$ cat src/rtl/branch_resolution_queue.sv
// Branch resolution queue: holds in-flight predicted conditional branches
// between decode and EX, returns predictor training feedback one cycle after
// each in-order resolve and raises a one-cycle fetch redirect on a misprediction.
//
// Ports:
//   clk, rst_n                     clock, synchronous active-low reset
//   i_alloc_*  / o_alloc_ready     enqueue from decode (pc, prediction, recovery target)
//   i_res_valid, i_res_outcome     EX resolves the oldest outstanding branch
//   i_flush                        external flush, discards every entry
//   o_fb_*                         registered training feedback (valid pulse, data held)
//   o_redirect_valid/_target       registered one-cycle redirect on mispredict
//   o_count, o_mispredict_count    occupancy, saturating mispredict counter
//   o_error                        sticky: a resolve arrived while the queue was empty

package mips_core_pkg;
  typedef enum logic {
    NOT_TAKEN = 1'b0,
    TAKEN     = 1'b1
  } BranchOutcome;
endpackage

module branch_resolution_queue #(
  parameter int DEPTH      = 4,
  parameter int ADDR_WIDTH = 32
) (
  input  logic                   clk,
  input  logic                   rst_n,
  input  logic                   i_alloc_valid,
  input  logic [ADDR_WIDTH-1:0]  i_alloc_pc,
  input  logic                   i_alloc_prediction,
  input  logic [ADDR_WIDTH-1:0]  i_alloc_recovery_target,
  output logic                   o_alloc_ready,
  input  logic                   i_res_valid,
  input  logic                   i_res_outcome,
  input  logic                   i_flush,
  output logic                   o_fb_valid,
  output logic [ADDR_WIDTH-1:0]  o_fb_pc,
  output logic                   o_fb_prediction,
  output logic                   o_fb_outcome,
  output logic                   o_redirect_valid,
  output logic [ADDR_WIDTH-1:0]  o_redirect_target,
  output logic [$clog2(DEPTH):0] o_count,
  output logic [15:0]            o_mispredict_count,
  output logic                   o_error
);

  localparam int PW = $clog2(DEPTH);
  localparam int CW = $clog2(DEPTH) + 1;
  localparam logic [CW-1:0] FULL_CNT = CW'(DEPTH);

  // Entry storage; never read while empty, so it carries no reset.
  logic [ADDR_WIDTH-1:0] pc_mem   [DEPTH];
  logic                  pred_mem [DEPTH];
  logic [ADDR_WIDTH-1:0] rt_mem   [DEPTH];

  logic [PW-1:0]         head_q, head_d;
  logic [PW-1:0]         tail_q, tail_d;
  logic [CW-1:0]         count_q, count_d;

  logic                  fb_valid_q, fb_valid_d;
  logic [ADDR_WIDTH-1:0] fb_pc_q, fb_pc_d;
  logic                  fb_pred_q, fb_pred_d;
  logic                  fb_out_q, fb_out_d;
  logic                  redir_valid_q, redir_valid_d;
  logic [ADDR_WIDTH-1:0] redir_tgt_q, redir_tgt_d;
  logic [15:0]           mcnt_q, mcnt_d;
  logic                  err_q, err_d;

  logic                  alloc_ready;
  logic                  pop;
  logic                  mispredict_now;
  logic                  push;

  // Readiness comes from the registered count only: a slot freed by a
  // same-cycle pop is not offered to a same-cycle push.
  assign alloc_ready    = (count_q != FULL_CNT);
  assign pop            = i_res_valid & (count_q != '0) & ~i_flush;
  assign mispredict_now = pop & (i_res_outcome != pred_mem[head_q]);
  // A mispredict squashes everything younger, including this cycle's alloc.
  assign push           = i_alloc_valid & alloc_ready & ~i_flush & ~mispredict_now;

  always_comb begin
    head_d        = head_q;
    tail_d        = tail_q;
    count_d       = count_q;
    fb_valid_d    = 1'b0;
    fb_pc_d       = fb_pc_q;
    fb_pred_d     = fb_pred_q;
    fb_out_d      = fb_out_q;
    redir_valid_d = 1'b0;
    redir_tgt_d   = redir_tgt_q;
    mcnt_d        = mcnt_q;
    err_d         = err_q | (i_res_valid & (count_q == '0));

    if (i_flush) begin
      // Flush wins over push and pop: empty the queue in place.
      count_d = '0;
      tail_d  = head_q;
    end else if (mispredict_now) begin
      // Retire the mispredicted branch and drop every younger entry.
      head_d  = head_q + PW'(1);
      tail_d  = head_q + PW'(1);
      count_d = '0;
    end else begin
      if (pop)  head_d = head_q + PW'(1);
      if (push) tail_d = tail_q + PW'(1);
      count_d = count_q + CW'(push) - CW'(pop);
    end

    if (pop) begin
      fb_valid_d = 1'b1;
      fb_pc_d    = pc_mem[head_q];
      fb_pred_d  = pred_mem[head_q];
      fb_out_d   = i_res_outcome;
    end

    if (mispredict_now) begin
      redir_valid_d = 1'b1;
      redir_tgt_d   = rt_mem[head_q];
      if (mcnt_q != 16'hFFFF) mcnt_d = mcnt_q + 16'd1;
    end
  end

  always_ff @(posedge clk) begin
    if (push) begin
      pc_mem[tail_q]   <= i_alloc_pc;
      pred_mem[tail_q] <= i_alloc_prediction;
      rt_mem[tail_q]   <= i_alloc_recovery_target;
    end
  end

  always_ff @(posedge clk) begin
    if (!rst_n) begin
      head_q        <= '0;
      tail_q        <= '0;
      count_q       <= '0;
      fb_valid_q    <= 1'b0;
      fb_pc_q       <= '0;
      fb_pred_q     <= mips_core_pkg::NOT_TAKEN;
      fb_out_q      <= mips_core_pkg::NOT_TAKEN;
      redir_valid_q <= 1'b0;
      redir_tgt_q   <= '0;
      mcnt_q        <= '0;
      err_q         <= 1'b0;
    end else begin
      head_q        <= head_d;
      tail_q        <= tail_d;
      count_q       <= count_d;
      fb_valid_q    <= fb_valid_d;
      fb_pc_q       <= fb_pc_d;
      fb_pred_q     <= fb_pred_d;
      fb_out_q      <= fb_out_d;
      redir_valid_q <= redir_valid_d;
      redir_tgt_q   <= redir_tgt_d;
      mcnt_q        <= mcnt_d;
      err_q         <= err_d;
    end
  end

  assign o_alloc_ready      = alloc_ready;
  assign o_fb_valid         = fb_valid_q;
  assign o_fb_pc            = fb_pc_q;
  assign o_fb_prediction    = fb_pred_q;
  assign o_fb_outcome       = fb_out_q;
  assign o_redirect_valid   = redir_valid_q;
  assign o_redirect_target  = redir_tgt_q;
  assign o_count            = count_q;
  assign o_mispredict_count = mcnt_q;
  assign o_error            = err_q;

endmodule

$ cat config.mk
export PLATFORM = ihp-sg13g2
export DESIGN_NAME = branch_resolution_queue
export DESIGN_NICKNAME = d
export VERILOG_FILES = /design/src/rtl/branch_resolution_queue.sv
export SDC_FILE = /design/constraint.sdc
export NUM_CORES = 1
export LEC_CHECK = 0
export BUFFER_PORTS_ARGS = -buffer_cell sg13g2_buf_2
export CORE_MARGIN = 17
export CORE_UTILIZATION = 63
export CTS_CLUSTER_SIZE = 8
export DETAILED_ROUTE_END_ITERATION = 16
export PLACE_DENSITY = 0.95
export SLEW_MARGIN = 25
export SYNTH_ARGS = -nofsm -noshare
export SYNTH_HDL_FRONTEND = slang
export SYNTH_SLANG_ARGS = --single-unit
$ cat constraint.sdc
create_clock -name clk -period 4.3 [get_ports clk]
set_clock_uncertainty 0.2 [all_clocks]
set_input_delay 0 -clock clk [delete_from_list [all_inputs] [get_ports clk]]
set_output_delay 0 -clock clk [all_outputs]
set_load 0.02 [all_outputs]
==> qor.csv, run 1 <==
stage,metric,value,unit
detailed_routing,routedWlPerCell,32.16,um
sta,fin_crit_sh,0.5961,
layout,fillers,1408,
global_route,grtUsageTotal,0.1194,
layout,nets,1826,
global_route,antenna_found_initial,0,
clock_tree,clock_latency,0.32,ns
logic_synthesis,ys_types,29,
logic_synthesis,synth_most_common_cell,dfrbpq_1,
setup_path,crit_arrival,2.56,ns
setup_path,cpPeakStageDelay,0.37,ns
setup_path,end_kind,register,
setup_path,crit_chain,"mux4_1, xor2_1, a21oi_2, and4_1, buf_1, buf_1, buf_1, mux2_1",
clock_tree,clk_path_buf_depth,3,
logic_synthesis,synth_cells,1104,
floorplan,initial_core_util,0.6410,
setup_path,start_kind,register,
floorplan,core.rowCount,56,
detailed_routing,firstDrtPassIters,4,
floorplan,die_h,248.7,um
logic_synthesis,yosysSeqAreaShare,0.5970,
detailed_routing,vias,10560,
clock_tree,cts_tree,done,
sta,slew_headroom,0.7714,
detailed_routing,ant_nets,0,
run_status,outcome,finished clean,
sta,fmaxAchievable,390.1,MHz
sta,worst_pin_slew,0.5732,ns
global_route,grt_pass1_vias,11220,
sta,finalHoldViolations,0,
flow_run,max_cap_viol_count,0,
pwr,ir_worst_vdd,0.002543,V
layout,final_util,0.7911,
layout,syn_to_final_growth,23.42,%
sta,final-setup-viol-count,0,
min_path,hold_path_depth,3,
setup_path,crit_top_cell,buf_1,
global_route,grt-ovfl-total,0,
detailed_routing,drc,0,
floorplan,core_area,0.04532,mm^2
global_route,grt_pass1_wl,85.99,mm
min_path,hold_path.class,primary input to register,
clock_tree,post-cts-setup-buffers,0,
logic_synthesis,ys_warn_count,1,
logic_synthesis,syn-cell-area,0.02905,mm^2
clock_tree,path_clk_slew,0.03,ns
place,io_buffers,159,
sta,finalCriticalPeriod,2.563,ns
place,gp_congestion,0.5089,
clock_tree,root_buffer,buf_8,
floorplan,n_tap_cell,0,
logic_synthesis,synth-seq-cells,354,
logic_synthesis,yosysTopAreaCellShare,0.5970,
clock_tree,cts_buffers,54,
min_path,hp-start,i_alloc_recovery_target[2],
setup_path,worstPathRequired,4.29,ns
detailed_routing,vias_per_cell,6.013,
layout,diodes,0,
detailed_routing,drt_wl_total,56.50,mm
setup_path,critPathSlowestCell,and4_1,
layout,layout-drive-gt1-share,0.1252,
sta,slew_violations,0,
floorplan,die_w,248.7,um
logic_synthesis,synth_area_leaders,"dfrbpq_1 (60%), mux2_1 (17%), mux4_1 (8.5%)",
place,placedCellCount,1628,
floorplan,io_pins,160,
clock_tree,cts_sinks,354,
logic_synthesis,avgSynthCellArea,26.31,um^2
layout,stdcell_count,1757,
detailed_routing,drt_iter0_markers,625,
global_route,grt_max_degree,9,
setup_path,critPathMaxFanout,8,
place,dp_hpwl,38.24,mm
pwr,power_leakage,0.9151,uW
setup_path,ff2ff_path_depth,8,
logic_synthesis,synth_top_cell_by_area,dfrbpq_1,
sta,rsz0062_at_grt,false,
clock_tree,ctsHtreeMaxLevel,3,
logic_synthesis,synthFlopType,dfrbpq_1,
sta,drv_fanout,0,
logic_synthesis,ys_top_cells_by_count,"dfrbpq_1 (354), mux2_1 (272), nand2_1 (143)",
sta,finalSetupTns,0,ns
setup_path,critical_path_class,register to register,
floorplan,dieArea,0.06186,mm^2
pwr,powerDensity,243.0,mW/mm^2
## metal layers
metal / vias to the layer above / track usage / wire, um
Metal4: 0 / 0.006468 / 2129
Metal2: 5007 / 0.3263 / 32760
Metal1: 5256 / - / -
Metal5: - / 0 / 0
Metal3: 301 / 0.1630 / 21610
## cell families (layout without fill, tap and decap cells)
logic type | after synthesis | after routing | synth area share
mux | 337 | 337 | 0.2552
other cells | 1 | 354 | 0.0002499
xor+xnor | 8 | 8 | 0.003998
flops | 354 | 354 | 0.5970
simple gates | 222 | 222 | 0.06271
buf+inv | 96 | 396 | 0.05359
compound gates | 86 | 86 | 0.02723
## layout make-up
class / instances / area [um^2] / area share
repair buffers: 325 / 3291 / 0.09181
inverters: 13 / 70.76 / 0.001974
clock buffers: 58 / 2435 / 0.06792
tie cells: 354 / 2569 / 0.07167
multi-input cells: 653 / 10140 / 0.2829
flip-flops and latches: 354 / 17340 / 0.4838
## cell usage in the layout, fill, tap and decap left out
master and n:
dfrbpq_1 354, tiehi 354, mux2_1 272, buf_2 159, nand2_1 143, buf_1 95
a21oi_1 77, dlygate4sd3_1 71, mux4_1 65, buf_16 49, nor2_1 24, inv_1 13
and4_1 11, nor3_1 10, buf_8 9, o21ai_1 7, xnor2_1 7, and2_1 7
nor4_1 7, nand3_1 6, nand2b_1 4, or3_1 4, nor3_2 2, nand4_1 2
or4_1 1, xor2_1 1, or2_1 1, a21oi_2 1, a221oi_1 1
## worst paths after layout
path | to | slack, ns
max | pc_mem[1][0] | 1.74
min | rt_mem[3][2] | 0.07
min reg2reg | o_fb_pc[18] | 0.10
max reg2reg | pc_mem[1][0] | 1.74
## where the power goes
part	internal, uW	switching [uW]	total (uW)
logic	414	257	671
clock network	1800	946	2750
registers	5100	191	5290
total	7310	1390	8710
## registers in the layout, indices dropped and copies added (netlist names), named ones only
signal,count
o_redirect_target,32
o_count,3
o_fb_valid,1
o_mispredict_count,16
o_fb_outcome,1
o_fb_prediction,1
tail_q,2
o_fb_pc,32
head_q,2
o_redirect_valid,1
rt_mem,128
o_error,1
pc_mem,128
pred_mem,4
## metrics by stage
stage	instance area, um^2	hold WS (ns)	setup WS, ns	total power [uW]
CTS	35850	0.03888	1.818	8690
floorplan	31610	-0.09424	2.663	5728
global route	35850	0.05100	1.629	8915
finish	35850	0.06973	1.737	8710
global placement	32250	0.01660	1.935	5861
detailed placement	32250	0.01804	1.850	5909
## worst max-delay path, delay by kind of cell, from the launching register on
kind,cells,cell delay [ns]
AO/OA/AOI/OAI,1,0.18
XOR/XNOR,1,0.22
buffers and inverters,3,0.76
flip-flops,1,0.20
multiplexers,2,0.51
AND/OR/NAND/NOR,1,0.37
## repair_timing
action                    4_1_cts  5_1_grt
resized for setup               0        0
hold buffers                   71        0
hold endpoints to repair      283        0
(Power assumes the default switching activity.)
==> run 2, diff against run 1 <==
Settings changed: ABC_AREA from default to 1, CORE_UTILIZATION 63 to 59, PLACE_DENSITY 0.95 to 0.93.
Clock period 4.3 ns to 2.7 ns, I/O delays scaled along.
==> run 2 against run 1 <==
  * Worst setup slack worse by 1.5 ns
  * Clock-buffer cell count unchanged
  * First-iteration DRC count increased by 54%
  * Cell count is 36% higher
  * Total power is 74% higher
  * Critical path depth grew 3
  * Core utilization decreased by 2.5 points
  * Wire length increased by 12%
  * Maximum frequency grew 6.1%
  * Critical endpoint is now pc_mem[3][20]
==> qor.csv, run 2 <==
stage,metric,value,unit
run_status,outcome,finished clean,
layout,layout-drive-gt1-share,0.1084,
min_path,hold_path_depth,4,
clock_tree,path_clk_slew,0.03,ns
setup_path,end_kind,register,
sta,fin_ws,0.2853,ns
setup_path,crit_arrival,2.42,ns
logic_synthesis,yosysTopAreaCellShare,0.5936,
detailed_routing,vias_per_cell,5.901,
sta,rsz0062_at_grt,false,
layout,final_cell_mix,"dfrbpq_1 (354), tiehi (354), o21ai_1 (327)",
min_path,hold_path.class,primary input to register,
global_route,grt_util_metal2,0.3347,
layout,nets,2459,
place,gp_congestion,0.5245,
sta,final-setup-viol-count,0,
floorplan,n_tap_cell,0,
global_route,grt_pass1_wl,98.47,mm
sta,fin_crit_sh,0.8943,
sta,slew_violations,0,
sta,finalSetupTns,0,ns
setup_path,start_kind,register,
sta,worst_pin_slew,0.2921,ns
place,dp_hpwl,44.10,mm
global_route,grt-ovfl-total,0,
layout,syn_to_final_growth,27.70,%
clock_tree,root_buffer,buf_8,
global_route,metal3_usage,0.1747,
logic_synthesis,yosysSeqAreaShare,0.5936,
global_route,grtUsageTotal,0.1250,
layout,fillers,1760,
layout,multi_input_area,0.009747,mm^2
layout,finalInstanceArea,0.03731,mm^2
setup_path,critPathSlowestCell,nand3_1,
sta,slew_headroom,0.8835,
logic_synthesis,synth_cells,1683,
sta,finalCriticalPeriod,2.415,ns
setup_path,worstPathRequired,2.71,ns
sta,finalHoldViolations,0,
layout,reg_top3,"pc_mem: 128 flops, rt_mem: 128 flops",
clock_tree,ctsHtreeMaxLevel,3,
place,io_buffers,159,
floorplan,die_h,256.5,um
detailed_routing,vias,14100,
setup_path,r2r-end,pc_mem[3][20],
clock_tree,cts_tree,done,
logic_synthesis,synth_area_leaders,"dfrbpq_1 (59%), o21ai_1 (10%), mux2_1 (6.7%)",
clock_tree,cts_buffers,54,
detailed_routing,metal3_length,24.84,mm
setup_path,regToRegSetupSlack,0.29,ns
place,place_ws,0.2116,ns
floorplan,io_pins,160,
detailed_routing,routedWlPerCell,26.48,um
setup_path,crit_family,simple AND/OR/NAND/NOR gates,
layout,diodes,0,
detailed_routing,firstDrtPassIters,5,
sta,whs,0.04988,ns
detailed_routing,wl_metal2,34.37,mm
setup_path,ff2ff_path_depth,11,
clock_tree,post_cts_resized,0,
global_route,grt_util_metal4,0.007936,
global_route,grt-busiest-layer,Metal2,
setup_path,critPathMaxFanout,8,
global_route,grt_pass1_vias,14050,
detailed_routing,metal4_length,4.056,mm
setup_path,cpPeakStageDelay,0.27,ns
detailed_routing,drc,0,
logic_synthesis,synth_most_common_cell,dfrbpq_1,
logic_synthesis,ys_top_cells_by_count,"dfrbpq_1 (354), o21ai_1 (327), nand2_1 (249)",
logic_synthesis,ys_warn_count,1,
logic_synthesis,avgSynthCellArea,17.36,um^2
flow_run,max_cap_viol_count,0,
detailed_routing,drt_iter0_markers,963,
clock_tree,clk_path_buf_depth,3,
floorplan,dieArea,0.06581,mm^2
clock_tree,cts_sinks,354,
logic_synthesis,synthFlopType,dfrbpq_1,
clock_tree,clock_latency,0.32,ns
logic_synthesis,synth-seq-cells,354,
logic_synthesis,synth_top_cell_by_area,dfrbpq_1,
layout,seq_area,0.01734,mm^2
setup_path,r2r-start,o_count[1],
min_path,whs_endpoint,rt_mem[1][3],
floorplan,core.rowCount,58,
setup_path,crit_chain,"nor2_1, nand2_1, nand3_1, inv_1, nand2_1, nand3_1, nor3_1, buf_2, buf_1, buf_1, mux2_1",
sta,drv_fanout,0,
place,dpl-instance-area,0.03362,mm^2
floorplan,initial_core_util,0.5996,
pwr,ir_worst_vdd,0.006381,V
global_route,grt_max_degree,9,
sta,fmaxAchievable,414.1,MHz
floorplan,die_w,256.5,um
pwr,powerDensity,407.0,mW/mm^2
min_path,hp-start,i_alloc_recovery_target[3],
setup_path,critPathBufInv,4,
floorplan,core_area,0.04872,mm^2
logic_synthesis,syn-cell-area,0.02922,mm^2
global_route,antenna_found_initial,0,
setup_path,critical_path_class,register to register,
pwr,power_leakage,1.027,uW
detailed_routing,drt_wl_total,63.29,mm
logic_synthesis,ys_types,29,
detailed_routing,ant_nets,0,
## run 2: changes by cell type in the layout (fill, tap and decap cells not counted), sizes merged, moves of 11 or more
cell,change
a21oi,+92
a22oi,+35
and4,-11
buf,+86
inv,+194
mux2,-164
mux4,-65
nand2,+110
nand3,+16
nor2,+27
o21ai,+320
## run 2: worst max path at each step
stage                          start               endpoint  slack, ns  cells past startpoint
2_1_floorplan  o_mispredict_count[1]  o_mispredict_count[6]       0.84                     12
3_3_place_gp   o_mispredict_count[1]  o_mispredict_count[7]       0.41                     11
3_5_place_dp   o_mispredict_count[1]  o_mispredict_count[7]       0.21                     11
4_1_cts        o_mispredict_count[1]  o_mispredict_count[7]       0.17                     11
5_1_grt                   o_count[1]          rt_mem[3][13]        0.1                     13
6_report                  o_count[1]          pc_mem[3][20]       0.29                     11
## run 2: power by group
part	switching [uW]	total (uW)	internal [uW]
Combinational	963	1710	742
Sequential	330	9080	8750
Clock	1530	4400	2870
Total	2820	15200	12400
## run 2: routing by layer
metal | part of all wire | vias up
Metal1 | - | 6919
Metal5 | 0.00036 | -
Metal3 | 0.39 | 676
Metal2 | 0.54 | 6505
Metal4 | 0.064 | 4
## run 2: stage by stage
stage / total power (uW) / std cells / utilization
after global placement: 10500 / 2254 / 0.6900
after CTS: 15110 / 2387 / 0.7651
after detailed placement: 10640 / 2254 / 0.6900
after floorplan: 10120 / 2036 / -
final: 15190 / 2390 / 0.7657
after global routing: 15600 / 2390 / 0.7657
## run 2: worst min-delay path: stages
cell and delay (ns):
dlygate4sd3_1 0.36, buf_2 0.10, nand2_1 0.04, o21ai_1 0.04
## run 2: cells by family after synthesis
group	count (synthesis)	share of synthesized area
buffers and inverters	326	0.07254
multiplexers	108	0.06708
flip-flops	354	0.5936
AO/OA/AOI/OAI	533	0.1681
XOR/XNOR	15	0.007453
AND/OR/NAND/NOR	346	0.09092
other	1	0.0002484
## run 2: cell type report
class                   instances  share of cell area
flip-flops and latches        354              0.4648
repair buffers                415              0.1093
tie cells                     354             0.06886
clock buffers                  58             0.06526
inverters                     207             0.03054
multi-input cells            1002              0.2612
## run 2: what timing repair did
action / in CTS / in global routing
hold buffers: 75 / 0
endpoints found under the hold margin: 316 / 0
setup buffers: 0 / 3
setup endpoints to repair: 0 / 9
==> run 3, diff against run 2 <==
Settings changed: CTS_CLUSTER_SIZE 8 to default, HOLD_SLACK_MARGIN from default to 0.1, PLACE_DENSITY 0.93 to 0.83.
==> run 3 against run 2 <==
  * Clock-buffer cell count unchanged
  * Register-to-register slack worse by 0.10 ns
  * Sequential cell count unchanged
  * Combinational power about the same
  * Maximum frequency down 4.1%
  * Die area unchanged
  * Cell area up 3.8%
  * Worst setup slack worse by 0.10 ns
  * Largest cell class unchanged
  * Cell count up 3.8%
  * Global-route usage down 0.58 points
  * First-iteration DRC count down 21%
==> qor.csv, run 3 (synthesis gave the netlist of run 2 again) <==
stage,metric,value,unit
run_status,outcome,finished clean,
clock_tree,cts_tree,done,
sta,drv_fanout,0,
layout,reg_top3,"pc_mem: 128 flops, rt_mem: 128 flops",
pwr,switchingPower,2718,uW
layout,fillers,1789,
clock_tree,root_buffer,buf_8,
min_path,hold_path.class,register to register,
setup_path,critical_path_class,register to register,
global_route,grtUsageTotal,0.1192,
floorplan,n_tap_cell,0,
sta,finalSetupTns,0,ns
pwr,clock_power_share,0.289,
layout,final_util,0.7950,
flow_run,max_cap_viol_count,0,
floorplan,die_w,256.5,um
layout,final_cell_mix,"dfrbpq_1 (354), tiehi (354), o21ai_1 (327)",
detailed_routing,drc,0,
setup_path,start_kind,register,
layout,syn_to_final_growth,32.59,%
clock_tree,clock_latency,0.32,ns
floorplan,initial_core_util,0.5996,
floorplan,die_h,256.5,um
sta,slew_headroom,0.8875,
sta,final-setup-viol-count,0,
sta,fin_crit_sh,0.9325,
place,gp_congestion,0.5110,
global_route,grt_pass1_wl,94.72,mm
pwr,power_leakage,0.9438,uW
floorplan,io_pins,160,
floorplan,core_area,0.04872,mm^2
sta,fmaxAchievable,397.2,MHz
sta,finalCriticalPeriod,2.518,ns
global_route,antenna_found_initial,0,
floorplan,dieArea,0.06581,mm^2
sta,rsz0062_at_grt,false,
floorplan,core.rowCount,58,
place,placedCellCount,2252,
detailed_routing,drt_wl_total,60.33,mm
pwr,p_int,12420,uW
clock_tree,clk_path_buf_depth,3,
setup_path,end_kind,register,
clock_tree,path_clk_slew,0.03,ns
clock_tree,ctsHtreeMaxLevel,3,
layout,nets,2549,
layout,diodes,0,
layout,layout-drive-gt1-share,0.1000,
detailed_routing,ant_nets,0,
global_route,grt_pass1_vias,13950,
global_route,grt_max_degree,9,
sta,slew_violations,0,
setup_path,critPathMaxFanout,8,
clock_tree,cts_sinks,354,
pwr,powerDensity,390.8,mW/mm^2
global_route,grt-ovfl-total,0,
pwr,netSwitchingFraction,0.1795,
clock_tree,cts_buffers,54,
detailed_routing,vias,13800,
detailed_routing,drt_iter0_markers,765,
layout,stdcell_count,2480,
setup_path,crit_arrival,2.49,ns
detailed_routing,vias_per_cell,5.563,
pwr,ir_worst_vdd,0.01003,V
pwr,combPwrFrac,0.112,
place,io_buffers,159,
pwr,seqPwrFrac,0.599,
sta,finalHoldViolations,0,
clock_tree,post_cts_resized,0,
sta,worst_pin_slew,0.2820,ns
detailed_routing,routedWlPerCell,24.33,um
setup_path,worstPathRequired,2.67,ns
place,dp_hpwl,41.75,mm
detailed_routing,firstDrtPassIters,5,
[run 3: cell types whose count changed in the layout (fill, tap and decap cells not counted), sizes merged]
| cell | change |
|---|---|
| buf | -3 |
| dlygate4sd3 | +93 |
[run 3: area by class of cell]
| cell class | count | area (um^2) | share of cell area |
|---|---|---|---|
| Sequential cell | 354 | 17340 | 0.4477 |
| Multi-Input combinational cell | 1002 | 9747 | 0.2516 |
| Timing Repair Buffer | 505 | 5505 | 0.1421 |
| Tie cell | 354 | 2569 | 0.06632 |
| Clock buffer | 58 | 2435 | 0.06286 |
| Inverter | 207 | 1139 | 0.02941 |
[run 3: power by group through the flow]
stage	combinational, uW	sequential (uW)	clock [uW]
final	1700	9070	4370
after global routing	1890	9130	4590
after CTS	1660	9060	4390
after detailed placement	1490	9110	0
after global placement	1430	9070	0
after floorplan	1110	9020	0
[run 3: critical path, cell delays in order (launching register included)]
cell and delay [ns]:
dfrbpq_1 0.21, nor2_1 0.13, nand2_1 0.09, nand3_1 0.06, inv_1 0.12, nand2_1 0.13, nand3_1 0.20, nor3_1 0.14
dlygate4sd3_1 0.41, buf_2 0.13, buf_1 0.18, buf_1 0.19, nand2_1 0.11, o21ai_1 0.08
[run 3: metrics by stage]
| stage | hold slack [ns] | setup slack (ns) | total power [uW] | instance area [um^2] |
|---|---|---|---|---|
| after global routing | 0.1134 | 0.003011 | 15610 | 38740 |
| after detailed placement | -0.006656 | 0.3667 | 10600 | 33540 |
| after floorplan | -0.1006 | 0.8449 | 10120 | 31780 |
| after CTS | 0.1005 | 0.2068 | 15110 | 38710 |
| after global placement | -0.009889 | 0.5125 | 10500 | 33540 |
| final | 0.09624 | 0.1824 | 15140 | 38740 |
[run 3: routing by layer]
metal,wire (um),vias up,global-route usage
Metal5,0,-,0
Metal4,2430,0,0.002689
Metal3,24270,411,0.1730
Metal2,33630,6286,0.3161
Metal1,-,7099,-
[run 3: final timing paths]
check                  start             to  slack, ns  cells past startpoint
setup / recovery  o_count[1]  rt_mem[1][19]       0.18                     13
hold / removal    o_fb_pc[3]     o_fb_pc[3]        0.1                      2
setup reg to reg  o_count[1]  rt_mem[1][19]       0.18                     13
hold reg to reg   o_fb_pc[3]     o_fb_pc[3]        0.1                      2
[run 3: what timing repair did]
| action | in CTS | in global routing |
|---|---|---|
| hold endpoints to repair | 339 | 1 |
| hold buffers | 167 | 1 |
| setup buffers | 0 | 2 |
| setup endpoints to repair | 0 | 11 |
